$ cat src/rtl/popcount_pkg.sv
// Shared definitions for the multi-cycle population counter.
//   state_e     : engine FSM encoding (ST_IDLE, ST_COUNT, ST_DONE)
//   MODE_ONES   : in_mode value that counts ones
//   MODE_ZEROS  : in_mode value that counts zeros
//   clog2()     : ceil(log2(value)), usable in parameter expressions
package popcount_pkg;

    typedef enum logic [1:0] {
        ST_IDLE  = 2'd0,
        ST_COUNT = 2'd1,
        ST_DONE  = 2'd2
    } state_e;

    localparam logic MODE_ONES  = 1'b0;
    localparam logic MODE_ZEROS = 1'b1;

    function automatic int clog2(input int value);
        int r;
        r = 0;
        while ((1 << r) < value) begin
            r = r + 1;
        end
        return r;
    endfunction

endpackage

$ cat src/rtl/popcount_chunk.sv
// Combinational ones counter for one CHUNK-bit slice of the word.
// Ports:
//   bits_i : CHUNK-bit slice to count
//   sum_o  : number of ones in bits_i, clog2(CHUNK+1) bits
module popcount_chunk
    import popcount_pkg::*;
#(
    parameter  int CHUNK = 8,
    localparam int SUM_W = clog2(CHUNK + 1)
) (
    input  logic [CHUNK-1:0] bits_i,
    output logic [SUM_W-1:0] sum_o
);

    // Written as a chain; synthesis rebalances it into an adder tree.
    always_comb begin
        sum_o = '0;
        for (int i = 0; i < CHUNK; i++) begin
            sum_o = sum_o + SUM_W'(bits_i[i]);
        end
    end

endmodule

$ cat src/rtl/popcount_engine.sv
// Multi-cycle population counter: counts ones (or zeros) in a WIDTH-bit word,
// CHUNK bits per clock, with valid/ready handshakes on both sides.
// Ports:
//   clk, rst_n           : clock, asynchronous active-low reset
//   in_valid / in_ready  : input handshake (in_ready high only in IDLE)
//   in_data, in_mode     : word to count; mode 0 = ones, 1 = zeros
//   out_valid / out_ready: output handshake
//   out_count, out_parity: result and its LSB, held until the next result
//
// state    | meaning
// ---------+-------------------------------------------------------------
// ST_IDLE  | waiting for a word, in_ready=1
// ST_COUNT | consuming CHUNK bits per cycle, NCHK cycles
// ST_DONE  | result presented, waiting for out_ready
module popcount_engine
    import popcount_pkg::*;
#(
    parameter  int WIDTH = 32,
    parameter  int CHUNK = 8,
    localparam int CNT_W = clog2(WIDTH + 1)
) (
    input  logic             clk,
    input  logic             rst_n,
    input  logic             in_valid,
    output logic             in_ready,
    input  logic [WIDTH-1:0] in_data,
    input  logic             in_mode,
    output logic             out_valid,
    input  logic             out_ready,
    output logic [CNT_W-1:0] out_count,
    output logic             out_parity
);

    localparam int NCHK  = WIDTH / CHUNK;
    localparam int SUM_W = clog2(CHUNK + 1);
    localparam int IDX_W = clog2(NCHK + 1);

    state_e             state_q, state_d;
    logic [WIDTH-1:0]   shreg_q, shreg_d;
    logic [IDX_W-1:0]   idx_q, idx_d;
    logic [CNT_W-1:0]   acc_q, acc_d;
    logic [CNT_W-1:0]   cnt_q, cnt_d;
    logic [SUM_W-1:0]   chunk_sum;
    logic [CNT_W-1:0]   acc_next;

    popcount_chunk #(.CHUNK(CHUNK)) u_chunk (
        .bits_i (shreg_q[CHUNK-1:0]),
        .sum_o  (chunk_sum)
    );

    // acc never exceeds WIDTH, so CNT_W bits cannot wrap.
    assign acc_next = acc_q + CNT_W'(chunk_sum);

    always_comb begin
        state_d = state_q;
        shreg_d = shreg_q;
        idx_d   = idx_q;
        acc_d   = acc_q;
        cnt_d   = cnt_q;
        case (state_q)
            ST_IDLE: begin
                if (in_valid) begin
                    // Counting zeros is counting ones of the inverted word.
                    shreg_d = (in_mode == MODE_ZEROS) ? ~in_data : in_data;
                    acc_d   = '0;
                    idx_d   = '0;
                    state_d = ST_COUNT;
                end
            end
            ST_COUNT: begin
                acc_d   = acc_next;
                shreg_d = shreg_q >> CHUNK;
                idx_d   = idx_q + IDX_W'(1);
                if (idx_q == IDX_W'(NCHK - 1)) begin
                    cnt_d   = acc_next;
                    state_d = ST_DONE;
                end
            end
            ST_DONE: begin
                if (out_ready) begin
                    state_d = ST_IDLE;
                end
            end
            default: state_d = ST_IDLE;
        endcase
    end

    always_ff @(posedge clk or negedge rst_n) begin
        if (!rst_n) begin
            state_q <= ST_IDLE;
            shreg_q <= '0;
            idx_q   <= '0;
            acc_q   <= '0;
            cnt_q   <= '0;
        end else begin
            state_q <= state_d;
            shreg_q <= shreg_d;
            idx_q   <= idx_d;
            acc_q   <= acc_d;
            cnt_q   <= cnt_d;
        end
    end

    assign in_ready   = (state_q == ST_IDLE);
    assign out_valid  = (state_q == ST_DONE);
    assign out_count  = cnt_q;
    assign out_parity = cnt_q[0];

endmodule

$ cat config.mk
export PLATFORM = asap7
export DESIGN_NAME = popcount_engine
export DESIGN_NICKNAME = d
export VERILOG_FILES = /design/src/rtl/popcount_pkg.sv /design/src/rtl/popcount_chunk.sv /design/src/rtl/popcount_engine.sv
export SDC_FILE = /design/constraint.sdc
export NUM_CORES = 1
export LEC_CHECK = 0
export BUFFER_PORTS_ARGS = -buffer_cell BUFx2_ASAP7_75t_R
export CORE_MARGIN = 3
export CORE_UTILIZATION = 35
export CORNER = TC
export DETAILED_ROUTE_END_ITERATION = 12
export PLACE_DENSITY_LB_ADDON = 0.2
export SETUP_SLACK_MARGIN = 10.0
export SLEW_MARGIN = 25
export SYNTH_ARGS = -nofsm -noshare
export SYNTH_HDL_FRONTEND = slang
export SYNTH_HIERARCHICAL = 1
export SYNTH_MINIMUM_KEEP_SIZE = 0
export SYNTH_SLANG_ARGS = --single-unit
export TNS_END_PERCENT = 50
$ cat constraint.sdc
# times in ps, capacitances in fF
create_clock -name clk -period 500 [get_ports clk]
set_input_delay 75 -clock clk [delete_from_list [all_inputs] [get_ports clk]]
set_output_delay 75 -clock clk [all_outputs]
set_load 2 [all_outputs]
======== Word level (Yosys, flattened, before mapping) ========
Index checks and enable logic that the tools add are counted.
cells by class
  add/sub/neg operators ................... 9
  equal/unequal tests ..................... 6
  muxes and demuxes ....................... 11
  bitwise operators ....................... 1
  reductions and logical operators ........ 5
operators by type and width
  operator                                             number
  2-to-1 mux 32 bit                                    2
  case mux 32 bit (2 select lines)                     1
  NOT 32 bit                                           1
  adder 4 x 1 -> 4 bit                                 6
  case mux 6 bit (2 select lines)                      1
  adder 6 x 4 -> 6 bit                                 1
  2-to-1 mux 2 bit                                     3
  2-to-1 mux 6 bit                                     1
  case mux 2 bit (3 select lines)                      1
  case mux 3 bit (2 select lines)                      1
  != test 2 bit, second input constant                 2
  AND reduction 2 bit                                  2
  adder 3 x 1 -> 3 bit, second input constant          1
  equality test 3 x 2 -> 1 bit, second input constant  1
  2-to-1 mux 3 bit                                     1
  AND reduction 3 bit                                  1
  adder 1 x 1 -> 2 bit                                 1
  equality test 2 x 1 -> 1 bit, second input constant  1
  equality test 2 bit, second input constant           1
  logical NOT 2 bit                                    1
  != test 2 x 1 -> 1 bit, second input constant        1
  nonzero test 2 bit                                   1
storage, ports and cells
  flip-flop bits (word level) ............. 49
  input port bits ......................... 37
  output and inout port bits .............. 9

======== Depth between registers and ports, before layout ========
Gate-level depths: netlist of the first run.
  depth after elaboration ................. 9
  depth in mapped cells ................... 14
  gate-level depth less buffers ........... 14

======== By module ========
The synthesis of the first run kept the hierarchy.
by module, submodules not included
  module           instances  cells each  area each (µm²)
  popcount_engine  1          264         42.705
  popcount_chunk   1          18          2.027

======== Worst setup path after synthesis of the first run ========
No wires, ideal clock.
  kind .................................... register to register
  start ................................... reg shreg_q[1]
  end ..................................... reg acc_q[5]
  library setup time ...................... 8.6 ps
  data arrival time ....................... 483.2 ps
  required time ........................... 491.4 ps
  path slack .............................. 8.2 ps
  cell stages (with the launch flop) ...... 15
  path buffers ............................ 0
  cells stage by stage .................... DFFASRHQNx1 -> INVx1 -> INVx1 -> FAx1 -> INVx1 -> FAx1 -> FAx1 -> INVx1 -> AND4x2 -> NOR2x2 -> INVx1 -> AOI22x1 -> AO221x1 -> AND5x1 -> AO221x2
on the way
  longest elaborated chain between the ends .. 9
ends and longest elaborated chain
  what                                RTL line               RTL
  start, declared                     popcount_engine.sv:39  logic [WIDTH-1:0] shreg_q, shreg_d;
  start signal, assigned              popcount_engine.sv:97  shreg_q <= shreg_d;
  adder 1 x 1 -> 2 bit                popcount_chunk.sv:19   sum_o = sum_o + SUM_W'(bits_i[i]);
  adder 4 x 1 -> 4 bit (6 in series)  popcount_chunk.sv:19
  named net chunk_sum[3]              popcount_engine.sv:43  logic [SUM_W-1:0] chunk_sum;
  adder 6 x 4 -> 6 bit                popcount_engine.sv:52  assign acc_next = acc_q + CNT_W'(chunk_sum);
  case mux 6 bit (2 select lines)     popcount_engine.sv:60  case (state_q)
  end signal, assigned                popcount_engine.sv:93  acc_q <= '0;
  end signal, assigned                popcount_engine.sv:99  acc_q <= acc_d;
  end, declared                       popcount_engine.sv:41  logic [CNT_W-1:0] acc_q, acc_d;
The timed path passes the listed nets, and every way through them passes these cells.
A chain may end at the register's enable or synchronous reset.

======== Worst setup path in the final report of the first run ========
  start ................................... reg shreg_q[2]
  end ..................................... reg acc_q[5]
on the way
  longest elaborated chain between the ends .. 8
ends and longest elaborated chain
  what                                RTL line
  adder 4 x 1 -> 4 bit (6 in series)  popcount_chunk.sv:19
  named net chunk_sum[3]              popcount_engine.sv:43
  adder 6 x 4 -> 6 bit                popcount_engine.sv:52
  case mux 6 bit (2 select lines)     popcount_engine.sv:60
The timed path passes the listed nets, and every way through them passes these cells.

==> results of run 1 <==
## cells by family after synthesis
kind of cell	Yosys count	share of synthesized area (%)
AOI/OAI and AO/OA	95	27.4
xor gates and xnor gates	37	13.3
adders and majority gates	5	2.28
buffers and inverters	55	7.17
DFF	49	41.5
other	1	0.0978
and+or+nand+nor	40	8.28
## cell usage in the layout (no fill, tap or decap), types with 2 or more instances in the layout
master and n:
AND2x2 9, AO21x1 11, OA211x2 3, XNOR2x2 36, INVx1 28, AO22x1 2, FAx1 5, OA21x2 5
NAND2x1 6, AO32x1 2, OR3x1 4, AND3x1 9, BUFx2 46, BUFx3 9, BUFx4 5, AOI22x1 2
INVx3 3, AO31x2 3, OAI22x1 6, AO221x1 26, AND2x4 2, AOI211x1 2, TIEHIx1 49, INVx2 6
BUFx6f 4, DFFASRHQNx1 49, OAI21x1 30, NOR2x1 4
## flip-flops by register name, indices dropped and copies added (netlist names)
signal	cells
out_count	6
acc_q	6
state_q	2
idx_q	3
shreg_q	32
## metrics by stage
| step | setup WS, ps | hold WS [ps] |
|---|---|---|
| 2_1_floorplan | 11.1 | 53.8 |
| 6_report | 19.0 | 21.9 |
| 5_1_grt | -2.58 | 21.8 |
| 3_3_place_gp | 14.5 | 55.7 |
| 3_5_place_dp | 6.51 | 56.4 |
| 4_1_cts | 12.1 | 35.3 |
## area by class of cell
class	instances	area, um^2
Clock buffer	6	0.583
Sequential cell	49	18.6
Clock inverter	2	0.175
Inverter	36	1.72
Timing Repair Buffer	59	4.91
Fill cell	642	67.9
Tap cell	80	2.33
Multi-Input combinational cell	177	23.0
Tie cell	49	2.14
## worst min path at each step
stage / start / endpoint / slack, ps / cells after the start
after floorplan: rst_n / acc_q[0]$_DFFE_PN0P_ / 54 / 0
after global placement: shreg_q[29]$_DFFE_PN0P_ / shreg_q[29]$_DFFE_PN0P_ / 56 / 1
after detailed placement: shreg_q[28]$_DFFE_PN0P_ / shreg_q[28]$_DFFE_PN0P_ / 56 / 1
after CTS: out_ready / state_q[1]$_DFFE_PN0P_ / 35 / 3
after global routing: rst_n / idx_q[0]$_DFFE_PN0P_ / 22 / 1
final: rst_n / idx_q[0]$_DFFE_PN0P_ / 22 / 1
## per-layer routing
layer,wire length (um),GRT usage [%],share of wire (%),vias up
M1,-,-,-,1113
M6,0,0,0,0
M7,0,0,0,-
M5,52,1.61,5.8,0
M2,345,7.73,38,1720
M3,394,6.17,44,128
M4,106,2.22,12,37
## repair_timing
item / 4_1_cts / 5_1_grt
hold buffers: 0 / 0
endpoints found under the setup margin: 4 / 7
resized for setup: 2 / 1
pin swaps: 6 / 6
setup buffers: 5 / 1
==> summary.md, run 1 <==
| Metric | Value |
|---|---|
| Crit path max-delay cell type | DFFASRHQNx1 |
| Crit path DAT | 536 ps |
| GRT overflow | 0 |
| Synthesized instance count | 282 |
| Final Util | 44.0% |
| Post-route design area | 53.4 um^2 |
| Die area | 299 um^2 |
| Register area share after synthesis | 41.5% |
| Mapped cell area | 44.7 um^2 |
| Critical path data required time | 555 ps |
| F_max | 2080 MHz |
| Buffer and inverter count on the worst path | 5 |
| Worst slew pin tran | 198 ps |
| Reg2reg end | acc_q[5]$_DFFE_PN0P_ |
| Final hold vios | 0 |
| Setup-failing EPs final | 0 |
| Vias in the first global route | 2703 |
| Clock Tree Buf Depth | 2 |
| Syn Area/Cell | 0.159 um^2 |
| Die Wd | 17.3 um |
| CTS Buf Count | 5 |
| Core area | 121 um^2 |
| CP Max Fanout | 5 |
| Slew Limit Fails | 0 |
| Dpl cells | 440 |
| Die Height | 17.3 um |
| Area Growth Syn to Fin | 19.4% |
| DRC violations left | 0 |
| HPWL after detailed placement | 659 um |
| Worst setup path startpoint | shreg_q[2]$_DFFE_PN0P_ |
| Critical path's most frequent cell | INVx1 |
| Ranking of synthesized cells by area | DFFASRHQNx1, XNOR2x2, AO221x1, OAI21x1, INVx1 |
| Setup crit end kind | flop |
| Worst-path cell chain | INVx1 > INVx1 > FAx1 > INVx1 > FAx1 > FAx1 > INVx1 > AND4x2 > NOR2x2 > INVx2 > AOI22x1 > AO221x1 > AND5x1 > AO221x2 |
| Total wire length | 898 um |
| RSZ-0062 raised after global routing | yes |
| Finished Layout Cells | 458 |
| Share of cells above drive strength 1 | 37.0% |
| Commonest cells post-synth | DFFASRHQNx1, XNOR2x2, OAI21x1, INVx1, AO221x1 |
| CTS tree | done |
| H-tree Lvls | 2 |
| Synth top area share | 41.5% |
| Post-synth cell types | 36 |
| Crit path to | acc_q[5]$_DFFE_PN0P_ |
| Rel. slew slack | 38.3% |
| CP startpoint kind | flop |
| YS warnings | 33 |
| Crit path max-delay family | adder cells |
| WL/cell | 1.96 um |
| # clock sinks | 49 |
| Status | finished, final reports clean |
| Worst min-delay path class | primary input to async pin |
| Synth area leader | DFFASRHQNx1 |
| Yosys reg bits | 49 |
| Top FF cell, synth | DFFASRHQNx1 |
| Reg2Reg Depth | 14 |
| Diode count | 0 |
| Vias | 2998 |
| Drt initial violations | 75 |
| Max Cap Viol | 0 |
| Final Cycle Share | 96.2% |
| Worst skew pair latency | 59 ps |
| DRT Pass-1 Iters | 4 |
| Fin crit period | 481 ps |
| GRT Util Overall | 3.59% |
| Final Skew | 4.14 ps |
| Post-DRT Antenna Nets | 0 |
| R2R setup slack | 19 ps |
| Largest stage delay, worst path | 68 ps |
| Async SR Flop Fraction | 100% |
| NumNets Final | 419 |
| # port buffers | 45 |
| Setup TNS | 0 ps |
| Initial core utilization | 36.9% |
| Largest net degree at the start of global routing | 50 |
| WP depth | 14 |
| Num ports | 46 |
| Avg Vias per Cell | 6.55 |
| First-pass GRT wire length | 1400 um |
| Dpl cell area | 51.3 um^2 |
| Reg-to-Reg Start | shreg_q[2]$_DFFE_PN0P_ |
| Clock Root Buffer | BUFx4 |
| FP Rows | 40 |
| Reg clk slew, reported paths | 29 ps |
| GP Congestion | 0.513 |
| Setup Crit Path Kind | flop to flop |
| Top-count cell post-synth | DFFASRHQNx1 |
Power of run 1 is not shown: default switching activity piles up to over one toggle a cycle in this logic, so the estimate is an artifact.
==> run 2: changes to the inputs <==
--- a/config.mk
+++ b/config.mk
@@ -7,7 +7,7 @@
 export LEC_CHECK = 0
 export BUFFER_PORTS_ARGS = -buffer_cell BUFx2_ASAP7_75t_R
 export CORE_MARGIN = 3
-export CORE_UTILIZATION = 35
+export CORE_UTILIZATION = 40
 export CORNER = TC
 export DETAILED_ROUTE_END_ITERATION = 12
 export PLACE_DENSITY_LB_ADDON = 0.2
==> run 2 against run 1 <==
Die area shrank 8.3%. Final area is essentially flat. Critical path type unchanged. Global-route usage grew 0.27 points. Largest cell class unchanged. Sequential share of layout area is essentially flat.
==> summary.md, run 2 (synthesized netlist as in run 1, its figures left out) <==
| Metric | Value |
|---|---|
| Final hold vios | 0 |
| Post-DRT Antenna Nets | 0 |
| Critical path's most frequent cell | FAx1 |
| Largest net degree at the start of global routing | 50 |
| Critical path data required time | 540 ps |
| Biggest register | shreg_q |
| Largest stage delay, worst path | 69 ps |
| Rel. slew slack | 38.8% |
| Buffer and inverter count on the worst path | 3 |
| H-tree Lvls | 2 |
| Layout fillers | 579 |
| Die Height | 16.6 um |
| Final Skew | 6.65 ps |
| Worst slew pin tran | 196 ps |
| Slew Limit Fails | 0 |
| HPWL after detailed placement | 655 um |
| Drt initial violations | 92 |
| WL/cell | 1.94 um |
| GRT overflow | 0 |
| Crit path max-delay family | adder cells |
| DRT Pass-1 Iters | 4 |
| # clock sinks | 49 |
| Share of cells above drive strength 1 | 37.8% |
| CTS tree | done |
| Setup crit end kind | flop |
| F_max | 2080 MHz |
| Reg clk slew, reported paths | 46 ps |
| Post-placement setup slack | -6.87 ps |
| Crit path DAT | 521 ps |
| Core area | 108 um^2 |
| NumNets Final | 422 |
| Vias in the first global route | 2732 |
| Worst skew pair latency | 59 ps |
| Vias | 2975 |
| Crit path max-delay cell type | DFFASRHQNx1 |
| Area Growth Syn to Fin | 19.3% |
| Worst min-delay path class | primary input to async pin |
| Fin crit period | 481 ps |
| DRC violations left | 0 |
| Die area | 275 um^2 |
| FP Rows | 38 |
| Avg Vias per Cell | 6.51 |
| CP Max Fanout | 4 |
| Final Worst Setup Slack | 19.3 ps |
| RSZ-0062 raised after global routing | yes |
| Initial core utilization | 41.4% |
| CTS Buf Count | 5 |
| Worst-path cell chain | INVx1 > FAx1 > FAx1 > FAx1 > INVx1 > AND4x2 > NOR2x2 > INVx2 > AOI22x1 > AO21x1 > OA211x2 > AOI211x1 |
| GRT Util Overall | 3.86% |
| Setup-failing EPs final | 0 |
| Status | finished, final reports clean |
| Most frequent cells in the layout | BUFx2, DFFASRHQNx1, TIEHIx1, XNOR2x2, OAI21x1 |
| Commonest non-fill, non-tap cell in the layout | BUFx2 |
| Final Cycle Share | 96.1% |
| # port buffers | 45 |
| Clock Tree Buf Depth | 2 |
| Total wire length | 885 um |
| CP startpoint kind | flop |
| Max Cap Viol | 0 |
| Die Wd | 16.6 um |
| Setup Crit Path Kind | flop to flop |
| WHS | 19.7 ps |
| First-pass GRT wire length | 1410 um |
| Clock Root Buffer | BUFx2 |
| Max reg flops | 32 |
| Diode count | 0 |
| GP Congestion | 0.531 |
| Num ports | 46 |
[run 2: changes by cell type in the layout (fill, tap and decap cells not counted), moves of 4 or more]
| cell | previous run | this run |
|---|---|---|
| BUFx2 | 46 | 51 |
| BUFx6f | 4 | 0 |
| BUFx4 | 5 | 0 |
| BUFx3 | 9 | 14 |
[run 2: path summary, 6_finish.rpt]
| kind | from | end | slack (ps) | cells after the start |
|---|---|---|---|---|
| min reg2reg | shreg_q[29]$_DFFE_PN0P_ | shreg_q[29]$_DFFE_PN0P_ | 53 | 1 |
| max | shreg_q[3]$_DFFE_PN0P_ | out_count[3]$_DFFE_PN0P_ | 19 | 12 |
| min in group clk | out_ready | state_q[1]$_DFFE_PN0P_ | 31 | 3 |
| max reg2reg | shreg_q[3]$_DFFE_PN0P_ | out_count[3]$_DFFE_PN0P_ | 19 | 12 |
| max in group asynchronous | rst_n | shreg_q[8]$_DFFE_PN0P_ | 392 | 4 |
| min | rst_n | out_count[4]$_DFFE_PN0P_ | 20 | 2 |
[run 2: through the flow]
stage | utilization [%] | setup TNS [ps] | cell area, um^2 | instances
6_report | 49.4 | 0 | 53.4 | 457
5_1_grt | 49.4 | -13.9 | 53.4 | 457
4_1_cts | 48.7 | 0 | 52.6 | 452
3_5_place_dp | 47.4 | -18.8 | 51.2 | 436
3_3_place_gp | 47.4 | 0 | 51.2 | 436
2_1_floorplan | - | 0 | 46.8 | 330
[run 2: area by class of cell]
| cell class | count | area [um^2] | area share [%] |
|---|---|---|---|
| Sequential cell | 49 | 18.6 | 34.8 |
| Tap cell | 76 | 2.22 | 4.15 |
| Multi-Input combinational cell | 177 | 22.9 | 42.9 |
| Clock inverter | 2 | 0.160 | 0.300 |
| Inverter | 36 | 1.74 | 3.25 |
| Clock buffer | 6 | 0.539 | 1.01 |
| Tie cell | 49 | 2.14 | 4.02 |
| Timing Repair Buffer | 62 | 5.10 | 9.56 |
[run 2: repair_timing]
action / 4_1_cts / 5_1_grt
endpoints found under the setup margin: 5 / 7
endpoints found under the hold margin: 0 / 6
gates resized for setup: 1 / 1
hold buffers: 0 / 1
pin swaps: 9 / 16
setup buffers: 9 / 2
[run 2: layer usage]
layer  wire, um  track usage (%)  vias up
M1            -                -     1119
M6            0                0        0
M3          386             6.51      167
M7            0                0        -
M4          112             2.37       27
M5           44             1.60        0
M2          342             8.59     1662
Power of run 2 is left out for the same reason.
==> run 3: changes to the inputs <==
--- a/config.mk
+++ b/config.mk
@@ -6,10 +6,11 @@
 export NUM_CORES = 1
 export LEC_CHECK = 0
 export BUFFER_PORTS_ARGS = -buffer_cell BUFx2_ASAP7_75t_R
-export CORE_MARGIN = 3
+export CORE_MARGIN = 1
 export CORE_UTILIZATION = 40
 export CORNER = TC
 export DETAILED_ROUTE_END_ITERATION = 12
+export MAX_ROUTING_LAYER = M5
 export PLACE_DENSITY_LB_ADDON = 0.2
 export SETUP_SLACK_MARGIN = 10.0
 export SLEW_MARGIN = 25
==> run 3 against run 2 <==
Via count is 0.20% lower. Worst setup slack worse by 6.8 ps. Routed wire length fell by 8.8%. Maximum frequency shrank 1.4%. Sequential cell count is the same. First-iteration DRC count up 23%. Global-route usage grew 4.6 points. Sequential share of layout area up 0.086 points. Register-to-register slack got worse by 7 ps. Hold slack worse by 7.5 ps. Clock skew shrank 0.080 ps. Largest cell class unchanged.
==> summary.md, run 3 (synthesized netlist as in run 1, its figures left out) <==
| Metric | Value |
|---|---|
| Status | finished, final reports clean |
| # clock sinks | 49 |
| Crit path DAT | 528 ps |
| Post-placement setup slack | 3.25 ps |
| FP Rows | 38 |
| Area Growth Syn to Fin | 19.0% |
| Commonest non-fill, non-tap cell in the layout | BUFx2 |
| DRC violations left | 0 |
| Max reg flops | 32 |
| Initial core utilization | 41.4% |
| Largest net degree at the start of global routing | 50 |
| Critical path data required time | 540 ps |
| GRT Util Overall | 8.45% |
| WL/cell | 1.78 um |
| Die Height | 12.6 um |
| Total wire length | 807 um |
| Die Wd | 12.6 um |
| Final Worst Setup Slack | 12.4 ps |
| R2R setup slack | 12 ps |
| # hold bufs at CTS | 0 |
| Vias | 2969 |
| RSZ-0062 raised after global routing | yes |
| Die area | 158 um^2 |
| Setup crit end kind | flop |
| Diode count | 0 |
| Share of cells above drive strength 1 | 37.6% |
| Clock Tree Buf Depth | 2 |
| Reg clk slew, reported paths | 48 ps |
| Setup Crit Path Kind | flop to flop |
| Reg-to-Reg Start | shreg_q[1]$_DFFE_PN0P_ |
| # port buffers | 45 |
| Biggest register | shreg_q |
| Reg2Reg Depth | 14 |
| Final hold vios | 0 |
| Slew Limit Fails | 0 |
| Worst slew pin tran | 199 ps |
| Post-DRT Antenna Nets | 0 |
| Vias in the first global route | 2942 |
| Dpl cells | 435 |
| Fin crit period | 488 ps |
| Worst min-delay path class | primary input to async pin |
| CP Max Fanout | 4 |
| Setup-failing EPs final | 0 |
| Rel. slew slack | 37.7% |
| Max Cap Viol | 0 |
| Layout fillers | 570 |
| GP Congestion | 0.583 |
| Num ports | 46 |
| Core area | 108 um^2 |
| CTS tree | done |
| Most frequent cells in the layout | BUFx2, DFFASRHQNx1, TIEHIx1, XNOR2x2, OAI21x1 |
| Drt initial violations | 113 |
| HPWL after detailed placement | 556 um |
| F_max | 2050 MHz |
| Reg2reg end | out_count[3]$_DFFE_PN0P_ |
| CTS Buf Count | 5 |
| Finished Layout Cells | 454 |
| DRT Pass-1 Iters | 4 |
| Final Cycle Share | 97.5% |
| Worst skew pair latency | 61 ps |
| Avg Vias per Cell | 6.54 |
| H-tree Lvls | 2 |
| GRT overflow | 0 |
| NumNets Final | 419 |
| First-pass GRT wire length | 1380 um |
| Final Skew | 6.57 ps |
| CP startpoint kind | flop |
| Clock Root Buffer | BUFx2 |
run 3: cell count changes in the layout (fill, tap and decap cells not counted), sizes merged:
cell  change
BUF       -4
INV       +1
run 3: layout make-up:
type,count,area (um^2),share of cell area [%]
tie cells,49,2.14,4.03
flip-flops and latches,49,18.6,34.9
multi-input cells,177,23.0,43.1
inverters,36,1.75,3.29
clock buffers,5,0.365,0.685
well taps,76,2.22,4.16
clock inverters,3,0.262,0.493
repair buffers,59,4.97,9.34
run 3: repair_timing:
item / in CTS / in global routing
pin swaps: 7 / 14
gates cloned: 0 / 0
setup buffers: 5 / 2
setup endpoints to repair: 4 / 9
gates resized for setup: 3 / 2
run 3: per-stage QoR:
step | hold slack, ps | TNS [ps] | utilization [%] | instance area, um^2
6_report | 12.2 | 0 | 49.3 | 53.2
3_3_place_gp | 55.8 | 0 | 47.3 | 51.1
3_5_place_dp | 56.3 | 0 | 47.3 | 51.1
2_1_floorplan | 53.8 | 0 | - | 46.8
5_1_grt | 7.63 | -58.6 | 49.3 | 53.2
4_1_cts | 28.6 | 0 | 48.4 | 52.3
run 3: worst max-delay path by stage:
stage,startpoint,to,cells after the start
after global placement,shreg_q[1]$_DFFE_PN0P_,acc_q[5]$_DFFE_PN0P_,13
after detailed placement,shreg_q[1]$_DFFE_PN0P_,acc_q[5]$_DFFE_PN0P_,13
after floorplan,shreg_q[1]$_DFFE_PN0P_,acc_q[5]$_DFFE_PN0P_,14
after CTS,shreg_q[2]$_DFFE_PN0P_,out_count[3]$_DFFE_PN0P_,14
after global routing,shreg_q[0]$_DFFE_PN0P_,out_count[3]$_DFFE_PN0P_,14
final,shreg_q[1]$_DFFE_PN0P_,out_count[3]$_DFFE_PN0P_,14
run 3: layer usage:
layer / global-route usage, % / wire length, um / vias to the layer above / share of wire [%]
M1: - / - / 1113 / -
M5: 1.70 / 22 / 0 / 2.7
M2: 15.5 / 347 / 1689 / 43
M7: - / 0 / - / 0
M4: 1.87 / 51 / 24 / 6.3
M3: 12.7 / 385 / 143 / 48
M6: - / 0 / 0 / 0
run 3: worst max-delay path, cell delays in order, from the launching register on:
cell,delay (ps)
DFFASRHQNx1,70
INVx1,16
INVx2,11
FAx1,61
INVx1,20
FAx1,28
FAx1,62
INVx1,24
AND4x2,46
NOR2x2,17
INVx2,12
AOI22x1,15
AO21x1,32
OA211x2,39
AOI211x1,14
Power of run 3 is left out for the same reason.
